File: src/rtl/fetch_sequencer.sv
// Instruction-fetch controller: reads 1- or 2-byte instructions from program memory
// and steers the PC counter. Define FETCH_TIMEOUT_EN to add the ack-timeout watchdog.
//   state  | meaning
//   IDLE   | after reset (or halted after a fetch timeout)
//   FETCH0 | requesting the opcode byte at pc_in
//   FETCH1 | requesting the immediate byte of a long instruction
//   OUT    | instruction presented to the decoder
module fetch_sequencer #(
  parameter int ADDR_WIDTH     = 8,
  parameter int DATA_WIDTH     = 8,
  parameter int TIMEOUT_CYCLES = 15
) (
  input  logic                  clk,
  input  logic                  nReset,
  input  logic [ADDR_WIDTH-1:0] pc_in,
  output logic                  pc_countEnable,
  output logic                  pc_nLoadEnable,
  output logic [ADDR_WIDTH-1:0] pc_loadValue,
  output logic [ADDR_WIDTH-1:0] mem_addr,
  output logic                  mem_req,
  input  logic                  mem_ack,
  input  logic [DATA_WIDTH-1:0] mem_data,
  input  logic                  redirect_valid,
  input  logic [ADDR_WIDTH-1:0] redirect_addr,
  output logic                  ir_valid,
  input  logic                  ir_ready,
  output logic [DATA_WIDTH-1:0] ir_op,
  output logic [DATA_WIDTH-1:0] ir_imm,
  output logic                  ir_long,
  output logic                  fetch_error
);

  typedef enum logic [1:0] {IDLE, FETCH0, FETCH1, OUT} state_t;

  state_t                state_q, state_d;
  logic [DATA_WIDTH-1:0] op_q, op_d, imm_q, imm_d;
  logic                  long_q, long_d;
  logic                  redirect, ack, halted;

`ifdef FETCH_TIMEOUT_EN
  localparam int WW = $clog2(TIMEOUT_CYCLES + 1);
  localparam logic [WW-1:0] WAIT_MAX = WW'(TIMEOUT_CYCLES);
  logic [WW-1:0] wait_q, wait_d;
  logic          err_q, err_d;

  assign halted      = err_q;
  assign fetch_error = err_q;
`else
  assign halted      = 1'b0;
  assign fetch_error = 1'b0;
`endif

  // After a timeout the block is frozen, so redirects must not touch the PC either.
  assign redirect       = redirect_valid & ~halted;
  assign mem_req        = (state_q == FETCH0) || (state_q == FETCH1);
  assign ack            = mem_ack & mem_req;
  assign pc_countEnable = ack & ~redirect;
  assign pc_nLoadEnable = ~redirect;
  assign pc_loadValue   = redirect_addr;
  assign mem_addr       = pc_in;
  assign ir_valid       = (state_q == OUT);
  assign ir_op          = op_q;
  assign ir_imm         = imm_q;
  assign ir_long        = long_q;

  always_comb begin
    state_d = state_q;
    op_d    = op_q;
    imm_d   = imm_q;
    long_d  = long_q;
    if (redirect) begin
      state_d = FETCH0;
    end else begin
      case (state_q)
        IDLE:   if (!halted) state_d = FETCH0;
        FETCH0: if (ack) begin
          op_d = mem_data;
          if (mem_data[DATA_WIDTH-1 -: 2] == 2'b11) begin
            long_d  = 1'b1;
            state_d = FETCH1;
          end else begin
            imm_d   = '0;
            long_d  = 1'b0;
            state_d = OUT;
          end
        end
        FETCH1: if (ack) begin
          imm_d   = mem_data;
          state_d = OUT;
        end
        OUT:    if (ir_ready) state_d = FETCH0;
        default: state_d = IDLE;
      endcase
    end
`ifdef FETCH_TIMEOUT_EN
    wait_d = wait_q;
    err_d  = err_q;
    if (!mem_req || ack || redirect) begin
      wait_d = '0;
    end else if (wait_q + 1'b1 == WAIT_MAX) begin
      wait_d  = '0;
      err_d   = 1'b1;
      state_d = IDLE;
    end else begin
      wait_d = wait_q + 1'b1;
    end
`endif
  end

  always_ff @(posedge clk or negedge nReset) begin
    if (!nReset) begin
      state_q <= IDLE;
      op_q    <= '0;
      imm_q   <= '0;
      long_q  <= 1'b0;
    end else begin
      state_q <= state_d;
      op_q    <= op_d;
      imm_q   <= imm_d;
      long_q  <= long_d;
    end
  end

`ifdef FETCH_TIMEOUT_EN
  always_ff @(posedge clk or negedge nReset) begin
    if (!nReset) begin
      wait_q <= '0;
      err_q  <= 1'b0;
    end else begin
      wait_q <= wait_d;
      err_q  <= err_d;
    end
  end
`endif

endmodule

File: config.mk
export PLATFORM = ihp-sg13g2
export DESIGN_NAME = fetch_sequencer
export DESIGN_NICKNAME = d
export VERILOG_FILES = /design/src/rtl/fetch_sequencer.sv
export SDC_FILE = /design/constraint.sdc
export NUM_CORES = 1
export LEC_CHECK = 0
export ABC_CLOCK_PERIOD_IN_PS = 1700
export BUFFER_PORTS_ARGS = -buffer_cell sg13g2_buf_2
export CAP_MARGIN = 30
export CORE_MARGIN = 20
export CORE_UTILIZATION = 35
export CTS_CLUSTER_DIAMETER = 120
export DETAILED_ROUTE_END_ITERATION = 8
export HOLD_SLACK_MARGIN = 0.08
export MAX_ROUTING_LAYER = Metal4
export PLACE_DENSITY = 0.75
export SYNTH_ARGS = -nofsm -noshare
export SYNTH_HDL_FRONTEND = slang
export SYNTH_SLANG_ARGS = --single-unit
export TNS_END_PERCENT = 5
File: constraint.sdc
create_clock -name clk -period 1.7 [get_ports clk]
set_input_delay 0.255 -clock clk [delete_from_list [all_inputs] [get_ports clk]]
set_output_delay 0.255 -clock clk [all_outputs]
set_load 0.05 [all_outputs]
== Word-level counts from Yosys, hierarchy flattened ==
Index checks and enable logic that the tools add are counted.

* Bits in registers: 19
* Latch bits: 0
* RAM bits: 0
* Memory bits (read-only): 0
* Input bits: 29
* Output and inout bits: 38
* Memories kept: 0

* Add/subtract/negate cells: 0
* Multipliers: 0
* Divide/modulo/power cells: 0
* $lt $le $gt $ge: 0
* Eq/ne operators: 10
* Shift-type cells: 0
* Muxes and demuxes: 11
* Bitwise gates (word level): 3
* Reduce and logical (&&, ||, !) cells: 6

{| class="wikitable"
|+ Operators with widths
! operator !! count
|-
| 2-to-1 mux 8 bit || 3
|-
| one-hot mux 8 bit (2 select lines) || 1
|-
| 2-to-1 mux 2 bit || 4
|-
| one-hot mux 2 bit (4 select lines) || 1
|-
| equality test 2 bit, second input constant || 3
|-
| != test 2 bit, second input constant || 3
|-
| != test 3 bit, second input constant || 2
|-
| AND reduction 3 bit || 2
|-
| AND reduction 5 bit || 1
|-
| != test 3 x 2 -> 1 bit, second input constant || 1
|-
| bitwise AND 1 bit || 2
|-
| equality test 2 x 1 -> 1 bit, second input constant || 1
|-
| zero test 2 bit || 1
|-
| 2-to-1 mux 1 bit || 2
|-
| nonzero test 2 bit || 1
|-
| logical OR 1 bit || 1
|-
| inverter 1 bit || 1
|}

== Longest topological paths before layout ==
Gate-level depths: netlist of the first run.

* Depth in word-level cells: 6
* Mapped depth: 4

== Least setup slack after synthesis of the first run ==
No wires, ideal clock.

* Path kind: flip-flop to output port
* Start: register state_q[0]
* End: output port pc_countEnable
* Arrival: 808 ps
* Data required time: 1445 ps
* Path slack: 637 ps
* Cell stages (with the launch flop): 4
* Path buffers: 1
* Cell sequence: dfrbpq_1 -> nand2b_1 -> buf_1 -> a21oi_1

* Longest elaborated chain between the ends: 4
* Elaborated cells on any way between the ends: 5

{| class="wikitable"
|+ Ends and longest elaborated chain
! element !! line !! source
|-
| start: declaration || 35 || <nowiki>state_t state_q, state_d;</nowiki>
|-
| start signal: assignment || 117 || <nowiki>state_q <= state_d;</nowiki>
|-
| equality test 2 x 1 -> 1 bit / equality test 2 bit (equally long branches) || 55 || <nowiki>assign mem_req = (state_q == FETCH0) || (state_q == FETCH1);</nowiki>
|-
| logical OR 1 bit (*) || 55 ||
|-
| bitwise AND 1 bit (*) || 56 || <nowiki>assign ack = mem_ack & mem_req;</nowiki>
|-
| bitwise AND 1 bit (*) || 57 || <nowiki>assign pc_countEnable = ack & ~redirect;</nowiki>
|-
| end: declaration || 16 || <nowiki>output logic pc_countEnable,</nowiki>
|}

Every way passes the cells marked *; elsewhere a longest branch is shown, timed or not.

== Final worst setup path of the first run ==
Same ends and word-level chain as after synthesis.

==> impl_metrics.yaml, run 1 <==
run_status:
  outcome: "completed"
power:
  irDropWorstVdd_mv: 3.794
  p_leak_nw: 163.7
  powerDensity_nw_per_um2: 539.3
  finalPower_mw: 1.024
finish:
  fin_area_um2: 1900
  fill_cells: 289
  regArea_um2: 930.8
  layout_commonest_cell: "buf_2"
  stdcell_count: 117
  diodes: 0
  nets: 147
  final_cell_mix: "buf_2 (38), dfrbpq_1 (19), o21ai_1 (17)"
  fin_util_pct: 43.07
  multiInputGateArea_um2: 562.5
  drive_above_1_share_pct: 35.90
  areaGrowthSynthToFinish_pct: 13.43
critical_path:
  crit_type: "reg2out"
  r2r_slack_ns: 0.69
  critPathSlowestCell: "nand2b_1"
  crit_required_ns: 1.44
  path_max_fanout: 8
  crit_chain: "nand2b_1 -> a21oi_1 -> buf_2"
  end_kind: "primary output"
  cpLargestDelayFamily: "simple AND/OR/NAND/NOR gates"
  cp.buffers_inverters: 1
  arrival_ns: 1.02
  start_kind: "register"
  max_stage_delay_ns: 0.25
clock_network:
  cts.sinks: 19
  cts_made_buffers: 5
  clock_path_buffers: 2
  root_buffer: "buf_2"
  cts_setup_buffers: 0
  cts_tree: "built"
  cts_hold_buf: 0
  clk_latency_ns: 0.19
  post_cts_resized: 0
  clkTransAtPathRegs_ns: 0.06
  htreeDepth: 2
placement:
  place_congestion: 0.7251
  placed_area_um2: 1849
  dp_cells: 111
  numPortBuffers: 33
  post-place-ws_ns: 0.6574
  dp_hpwl_um: 2867
die:
  die_w_um: 109.2
  core_area_um2: 4411
  rows: 17
  fp.dieArea_um2: 11920
  nWellTaps: 0
  start_util_pct: 37.97
  pin_count: 67
  dieHeight_um: 109.2
timing:
  fin_crit_sh_pct: 74.84
  rsz0062_at_grt: "no"
  max_freq_mhz: 786.0
  maxSlewViolCount: 0
  drv_fanout: 0
  hold_ws_ns: 0.1975
  setup_tns_ns: 0
  maxSlewHeadroom_pct: 87.91
  setup_viol: 0
  skew_ns: 0.004302
  finalHoldViolCount: 0
  fin_ws_ns: 0.4277
  worst_slew_pin_slew_ns: 0.3031
  fin_crit_ns: 1.272
global_route:
  grt_max_degree: 9
  track_usage_pct: 5.896
  antenna_found_initial: 0
  gr-total-overflow: 0
  grt_pass1_wl_um: 5436
  grt_pass1_vias: 791
min_path:
  hp-class: "in2reg"
yosys:
  synthCells: 92
  yosys_warnings: 1
  synth-compound-area-share_pct: 10.29
  yosys.area_share.simple_pct: 13.54
  ys_ff_latch: 19
  syn_area_um2: 1675
  synth_xor_area_share_pct: 0
  synth-seq-area-share_pct: 55.58
  yosys_most_used_dff: "dfrbpq_1"
  syn-num-nets: 121
  muxShareOfSynthArea_pct: 9.751
  synth_comb_area_leader: "simple AND/OR/NAND/NOR gates"
  ys_types: 19
  avgSynthCellArea_um2: 18.20
routing:
  vias: 702
  drc: 0
  ant_nets: 0
  first_pass_iters: 2
  top_layer: "Metal4"
  wl_metal3_um: 1636
  drt_wl_total_um: 3482
  drtIter0Drc: 76
  wl_metal4_um: 15
  wirelength_metal2_um: 1831
  vias_per_cell: 6.000
  wl_per_cell_um: 29.76
run:
  cap_violations: 0
kinds of logic (layout without fill, tap and decap cells):
logic type,Yosys count,in the layout
flip-flops,19,19
AND/OR/NAND/NOR,23,23
multiplexers,9,9
buffers and inverters,21,46
other,1,1
AO/OA/AOI/OAI,19,19
synth_stat cells (2+ instances only):
cell type	number	area, um2
a21oi_1	2	18.14
and2_1	2	18.14
buf_1	18	130.6
dfrbpq_1	19	930.8
mux2_1	9	163.3
nand2_1	3	21.77
nand2b_1	2	18.14
nand2b_2	2	29.03
nand3_1	8	72.58
nor2b_1	2	18.14
o21ai_1	17	154.2
power breakdown:
group	total, mW	internal, mW	switching (mW)
clock	0.153	0.0601	0.0932
combinational	0.200	0.0673	0.132
sequential	0.671	0.654	0.0171
area by class of cell:
type,instances,share of cell area (%)
multi-input cells,51,29.61
clock buffers,5,2.388
repair buffers,39,18.05
tie cells,1,0.3820
flip-flops and latches,19,49.00
inverters,1,0.2865
clock inverters,1,0.2865
state kept, by name, summed over array words and instances, names as in the netlist:
register and count:
ir_imm 8, ir_long 1, ir_op 8, state_q 2
metal layers:
| metal | vias to the layer above | GRT usage [%] |
|---|---|---|
| Metal2 | 331 | 10.20 |
| Metal3 | 8 | 6.960 |
| Metal4 | 0 | 0.1600 |
| Metal1 | 363 | - |
| Metal5 | - | - |
path summary, 6_finish.rpt:
| check | startpoint | end | cells after the start |
|---|---|---|---|
| worst min-delay path | redirect_valid | state_q[1]$_DFFE_PN0P_ | 2 |
| worst max-delay path | state_q[0]$_DFFE_PN0P_ | pc_countEnable | 3 |
| worst max register to register | state_q[1]$_DFFE_PN0P_ | ir_op[5]$_DFFE_PN0P_ | 4 |
| worst min register to register | ir_imm[1]$_DFFE_PN0P_ | ir_imm[1]$_DFFE_PN0P_ | 2 |
| min in group asynchronous | nReset | ir_imm[0]$_DFFE_PN0P_ | 1 |
| max in group asynchronous | nReset | ir_imm[2]$_DFFE_PN0P_ | 2 |
worst reg2reg max path, stage delays in order (launching register included):
cell,delay (ns)
dfrbpq_1,0.24
nand2b_2,0.14
nand2b_2,0.11
buf_1,0.21
mux2_1,0.21
No activity file was read; power rests on OpenSTA's default activity.
==> run 2, diff against run 1 <==
--- a/config.mk
+++ b/config.mk
@@ -5,7 +5,7 @@
 export SDC_FILE = /design/constraint.sdc
 export NUM_CORES = 1
 export LEC_CHECK = 0
-export ABC_CLOCK_PERIOD_IN_PS = 1700
+export ABC_CLOCK_PERIOD_IN_PS = 1200
 export BUFFER_PORTS_ARGS = -buffer_cell sg13g2_buf_2
 export CAP_MARGIN = 30
 export CORE_MARGIN = 20
==> constraint.sdc (replaced) <==
create_clock -name clk -period 1.2 [get_ports clk]
set_input_delay 0.18 -clock clk [delete_from_list [all_inputs] [get_ports clk]]
set_output_delay 0.18 -clock clk [all_outputs]
set_load 0.05 [all_outputs]
==> run 2 against run 1 <==
Compared with the run above: via count shrank 0.28%; hold slack worse by 0.060 ns; count of clock-buffer cells in the layout unchanged.
==> impl_metrics.yaml, run 2 (synthesis results as in run 1) <==
placement:
  placed_area_um2: 1849
  post-place-ws_ns: 0.2133
  place_congestion: 0.7183
  numPortBuffers: 33
  dp_cells: 111
  dp_hpwl_um: 2748
critical_path:
  cp.buffers_inverters: 1
  start_kind: "register"
  crit_type: "reg2out"
  max_stage_delay_ns: 0.23
  path_max_fanout: 7
  r2r_start: "state_q[1]$_DFFE_PN0P_"
  arrival_ns: 0.90
  startpoint: "state_q[0]$_DFFE_PN0P_"
  end_kind: "primary output"
  crit_chain: "nand2b_2 -> a21oi_1 -> buf_2"
  cpLargestDelayFamily: "flip-flops"
  crit_required_ns: 1.02
  critPathSlowestCell: "dfrbpq_1"
timing:
  maxSlewHeadroom_pct: 87.96
  setup_tns_ns: 0
  finalHoldViolCount: 0
  hold_ws_ns: 0.1372
  rsz0062_at_grt: "no"
  fin_crit_ns: 1.082
  worst_slew_pin_slew_ns: 0.3018
  skew_ns: 0.003859
  fin_crit_sh_pct: 90.16
  max_freq_mhz: 924.3
  drv_fanout: 0
  fin_ws_ns: 0.1181
  maxSlewViolCount: 0
  setup_viol: 0
power:
  irDropWorstVdd_mv: 1.401
  p_switching_mw: 0.3390
  finalPower_mw: 1.447
  internal-power_mw: 1.108
  switching_share_pct: 23.43
  power_frac_seq_pct: 65.7
  p_leak_nw: 164.9
  comb_power_share_pct: 19.5
  powerDensity_nw_per_um2: 759.4
  clkPwrFrac_pct: 14.9
routing:
  drc: 0
  wl_per_cell_um: 29.05
  drtIter0Drc: 46
  vias: 700
  first_pass_iters: 4
  wl_metal3_um: 1699
  drt_wl_total_um: 3399
  vias_per_cell: 5.983
  top_layer: "Metal4"
  wl_metal4_um: 24
  wirelength_metal2_um: 1675
  ant_nets: 0
clock_network:
  cts.sinks: 19
  cts_tree: "built"
  clk_latency_ns: 0.18
  clkTransAtPathRegs_ns: 0.05
  root_buffer: "buf_2"
  cts_setup_buffers: 0
  htreeDepth: 2
  cts_made_buffers: 5
  clock_path_buffers: 2
finish:
  fin_util_pct: 43.19
  diodes: 0
  areaGrowthSynthToFinish_pct: 13.76
  stdcell_count: 117
  drive_above_1_share_pct: 36.75
  fin_area_um2: 1905
  final_cell_mix: "buf_2 (38), dfrbpq_1 (19), o21ai_1 (17)"
  fill_cells: 274
  nets: 147
  layout_commonest_cell: "buf_2"
global_route:
  gr-total-overflow: 0
  grt_pass1_vias: 777
  grt_pass1_wl_um: 5184
  antenna_found_initial: 0
  track_usage_pct: 5.633
  grt_max_degree: 9
die:
  start_util_pct: 37.97
  die_w_um: 109.2
  rows: 17
  dieHeight_um: 109.2
  fp.dieArea_um2: 11920
  core_area_um2: 4411
  nWellTaps: 0
  pin_count: 67
run_status:
  outcome: "completed"
run:
  cap_violations: 0
min_path:
  hp-start: "redirect_valid"
  hp-class: "in2reg"
## run 2: worst paths after layout
kind | to | slack (ns) | depth (start not counted)
hold reg to reg | ir_imm[1]$_DFFE_PN0P_ | 0.31 | 2
setup / recovery | pc_countEnable | 0.12 | 3
min in group asynchronous | ir_op[1]$_DFFE_PN0P_ | 0.21 | 1
setup reg to reg | ir_long$_DFFE_PN0P_ | 0.21 | 4
max in group asynchronous | ir_imm[2]$_DFFE_PN0P_ | 0.70 | 2
hold / removal | state_q[1]$_DFFE_PN0P_ | 0.14 | 2
## run 2: area by class of cell
class | count | area, um2 | area share, %
sequential | 19 | 930.8 | 48.86
inverter | 1 | 5.443 | 0.2857
multi-input combinational | 51 | 567.9 | 29.81
tie | 1 | 7.258 | 0.3810
timing repair buffer | 39 | 342.9 | 18.00
clock inverter | 1 | 5.443 | 0.2857
clock buffer | 5 | 45.36 | 2.381
## run 2: power by group through the flow
stage	combinational [mW]	sequential [mW]	clock, mW
global placement	0.282	0.962	0
detailed placement	0.283	0.963	0
floorplan	0.146	1.06	0
finish	0.282	0.950	0.215
global route	0.297	0.956	0.247
CTS	0.285	0.950	0.224
## run 2: worst register-to-register path, delay by kind of cell, from the launching register on
kind,cells,stage delay [ns]
AND/OR/NAND/NOR,2,0.33
flip-flops,1,0.23
buffers and inverters,1,0.16
multiplexers,1,0.16
## run 2: what timing repair did
| item | in CTS | in global routing |
|---|---|---|
| setup endpoints to repair | 0 | 1 |
| gates resized for setup | 0 | 1 |
| hold buffers | 0 | 0 |
## run 2: layer usage
layer	vias to the layer above	GRT usage, %
Metal1	362	-
Metal2	330	9.360
Metal4	0	0.1600
Metal5	-	-
Metal3	8	6.930
==> run 3, diff against run 2 <==
--- a/config.mk
+++ b/config.mk
@@ -6,7 +6,7 @@
 export NUM_CORES = 1
 export LEC_CHECK = 0
 export ABC_CLOCK_PERIOD_IN_PS = 1200
-export BUFFER_PORTS_ARGS = -buffer_cell sg13g2_buf_2
+export BUFFER_PORTS_ARGS = -buffer_cell sg13g2_buf_1
 export CAP_MARGIN = 30
 export CORE_MARGIN = 20
 export CORE_UTILIZATION = 35
@@ -15,6 +15,7 @@
 export HOLD_SLACK_MARGIN = 0.08
 export MAX_ROUTING_LAYER = Metal4
 export PLACE_DENSITY = 0.75
+export REMOVE_ABC_BUFFERS = 1
 export SYNTH_ARGS = -nofsm -noshare
 export SYNTH_HDL_FRONTEND = slang
 export SYNTH_SLANG_ARGS = --single-unit
==> run 3 against run 2 <==
Compared with the run above: critical path depth is the same; combinational power fell by 7.4%; core utilization decreased by 1.5 points; critical endpoint unchanged; fmax shrank 1.8%; largest cell class unchanged; hold slack better by 0.014 ns; global-route usage increased by 0.24 points; highest routed layer unchanged.
==> impl_metrics.yaml, run 3 (synthesis results as in run 1) <==
critical_path:
  crit_required_ns: 1.02
  path_max_fanout: 6
  max_stage_delay_ns: 0.23
  crit_chain: "nand2b_1 -> a21oi_1 -> buf_1"
  critPathSlowestCell: "dfrbpq_1"
  crit_type: "reg2out"
  reg2regPathDepth: 4
  arrival_ns: 0.92
  end_kind: "primary output"
  start_kind: "register"
power:
  clkPwrFrac_pct: 15.4
  comb_power_share_pct: 18.2
  switching_share_pct: 23.90
  p_switching_mw: 0.3414
  p_leak_nw: 166.3
  internal-power_mw: 1.087
  powerDensity_nw_per_um2: 776.5
  power_frac_seq_pct: 66.3
  irDropWorstVdd_mv: 4.084
placement:
  dp_hpwl_um: 2833
  numPortBuffers: 33
  placed_area_um2: 1789
  dp_cells: 111
  place_congestion: 0.6891
die:
  rows: 17
  pin_count: 67
  nWellTaps: 0
  core_area_um2: 4411
  start_util_pct: 37.97
  die_w_um: 109.2
  dieHeight_um: 109.2
  fp.dieArea_um2: 11920
timing:
  worst_slew_pin_slew_ns: 0.3034
  setup_tns_ns: 0
  setup_viol: 0
  finalHoldViolCount: 0
  rsz0062_at_grt: "no"
  fin_crit_sh_pct: 91.78
  skew_ns: 0.007381
  fin_crit_ns: 1.101
  maxSlewHeadroom_pct: 87.90
  drv_fanout: 0
  max_freq_mhz: 907.9
  maxSlewViolCount: 0
routing:
  wl_metal3_um: 1709
  wl_per_cell_um: 29.67
  drtIter0Drc: 47
  vias_per_cell: 6.051
  ant_nets: 0
  wl_metal4_um: 8
  drt_wl_total_um: 3471
  wirelength_metal2_um: 1753
  vias: 708
  first_pass_iters: 4
  drc: 0
clock_network:
  clkTransAtPathRegs_ns: 0.06
  cts_tree: "built"
  clock_path_buffers: 2
  post_cts_resized: 0
  clk_latency_ns: 0.20
  root_buffer: "buf_2"
  cts.sinks: 19
  cts_setup_buffers: 0
  htreeDepth: 2
  cts_made_buffers: 5
  cts_hold_buf: 0
finish:
  drive_above_1_share_pct: 7.692
  stdcell_count: 117
  layout_commonest_cell: "buf_1"
  regArea_um2: 930.8
  fin_area_um2: 1840
  nets: 147
  final_cell_mix: "buf_1 (39), dfrbpq_1 (19), o21ai_1 (17)"
  areaGrowthSynthToFinish_pct: 9.859
  diodes: 0
  fill_cells: 286
  multiInputGateArea_um2: 562.5
min_path:
  hold_depth: 2
  hp-class: "in2reg"
global_route:
  grt_max_degree: 9
  gr-total-overflow: 0
  track_usage_pct: 5.872
  antenna_found_initial: 0
  grt_pass1_wl_um: 5385
  grt_pass1_vias: 816
run_status:
  outcome: "completed"
run:
  cap_violations: 0
==> run 3: final cells by class <==
class / count / area share (%)
clock buffers: 5 / 2.465
clock inverters: 1 / 0.2959
inverters: 1 / 0.2959
multi-input cells: 51 / 30.57
flip-flops and latches: 19 / 50.59
tie cells: 1 / 0.3945
repair buffers: 39 / 15.38
==> run 3: worst max-delay path, delay by kind of cell (launching register included) <==
kind                   cells  cell delay, ns
AND/OR/NAND/NOR            1            0.16
flip-flops                 1            0.23
buffers and inverters      1            0.22
AO/OA/AOI/OAI              1            0.11
==> run 3: path summary, 6_finish.rpt <==
kind,start,end,slack (ns)
setup reg to reg,state_q[1]$_DFFE_PN0P_,ir_op[3]$_DFFE_PN0P_,0.22
hold / removal,redirect_valid,state_q[1]$_DFFE_PN0P_,0.15
max in group asynchronous,nReset,ir_op[3]$_DFFE_PN0P_,0.63
hold reg to reg,ir_imm[3]$_DFFE_PN0P_,ir_imm[3]$_DFFE_PN0P_,0.31
setup / recovery,state_q[0]$_DFFE_PN0P_,pc_countEnable,0.1
min in group asynchronous,nReset,ir_op[6]$_DFFE_PN0P_,0.29
==> run 3: routing by layer <==
metal	vias up	share of wire, %	GRT usage, %
Metal1	360	-	-
Metal2	344	51	9.920
Metal3	4	49	7.228
Metal4	0	0.23	0
Metal5	-	0	-
==> run 3: power by group through the flow <==
stage	Clock [mW]	Combinational (mW)	Sequential, mW
finish	0.220	0.261	0.948
global route	0.250	0.277	0.953
CTS	0.226	0.265	0.949
detailed placement	0	0.264	0.962
global placement	0	0.262	0.960
floorplan	0	0.0824	1.06
==> run 3: stage by stage <==
step / utilization, % / hold WS, ns / setup WS [ns] / total power, mW
3_5_place_dp: 40.56 / 0.2914 / 0.2377 / 1.226
4_1_cts: 41.71 / 0.1561 / 0.08127 / 1.439
5_1_grt: 41.71 / 0.1504 / 0.01015 / 1.479
6_report: 41.71 / 0.1513 / 0.09862 / 1.429
2_1_floorplan: - / 0.2327 / 0.1904 / 1.145
3_3_place_gp: 40.56 / 0.2939 / 0.2796 / 1.222
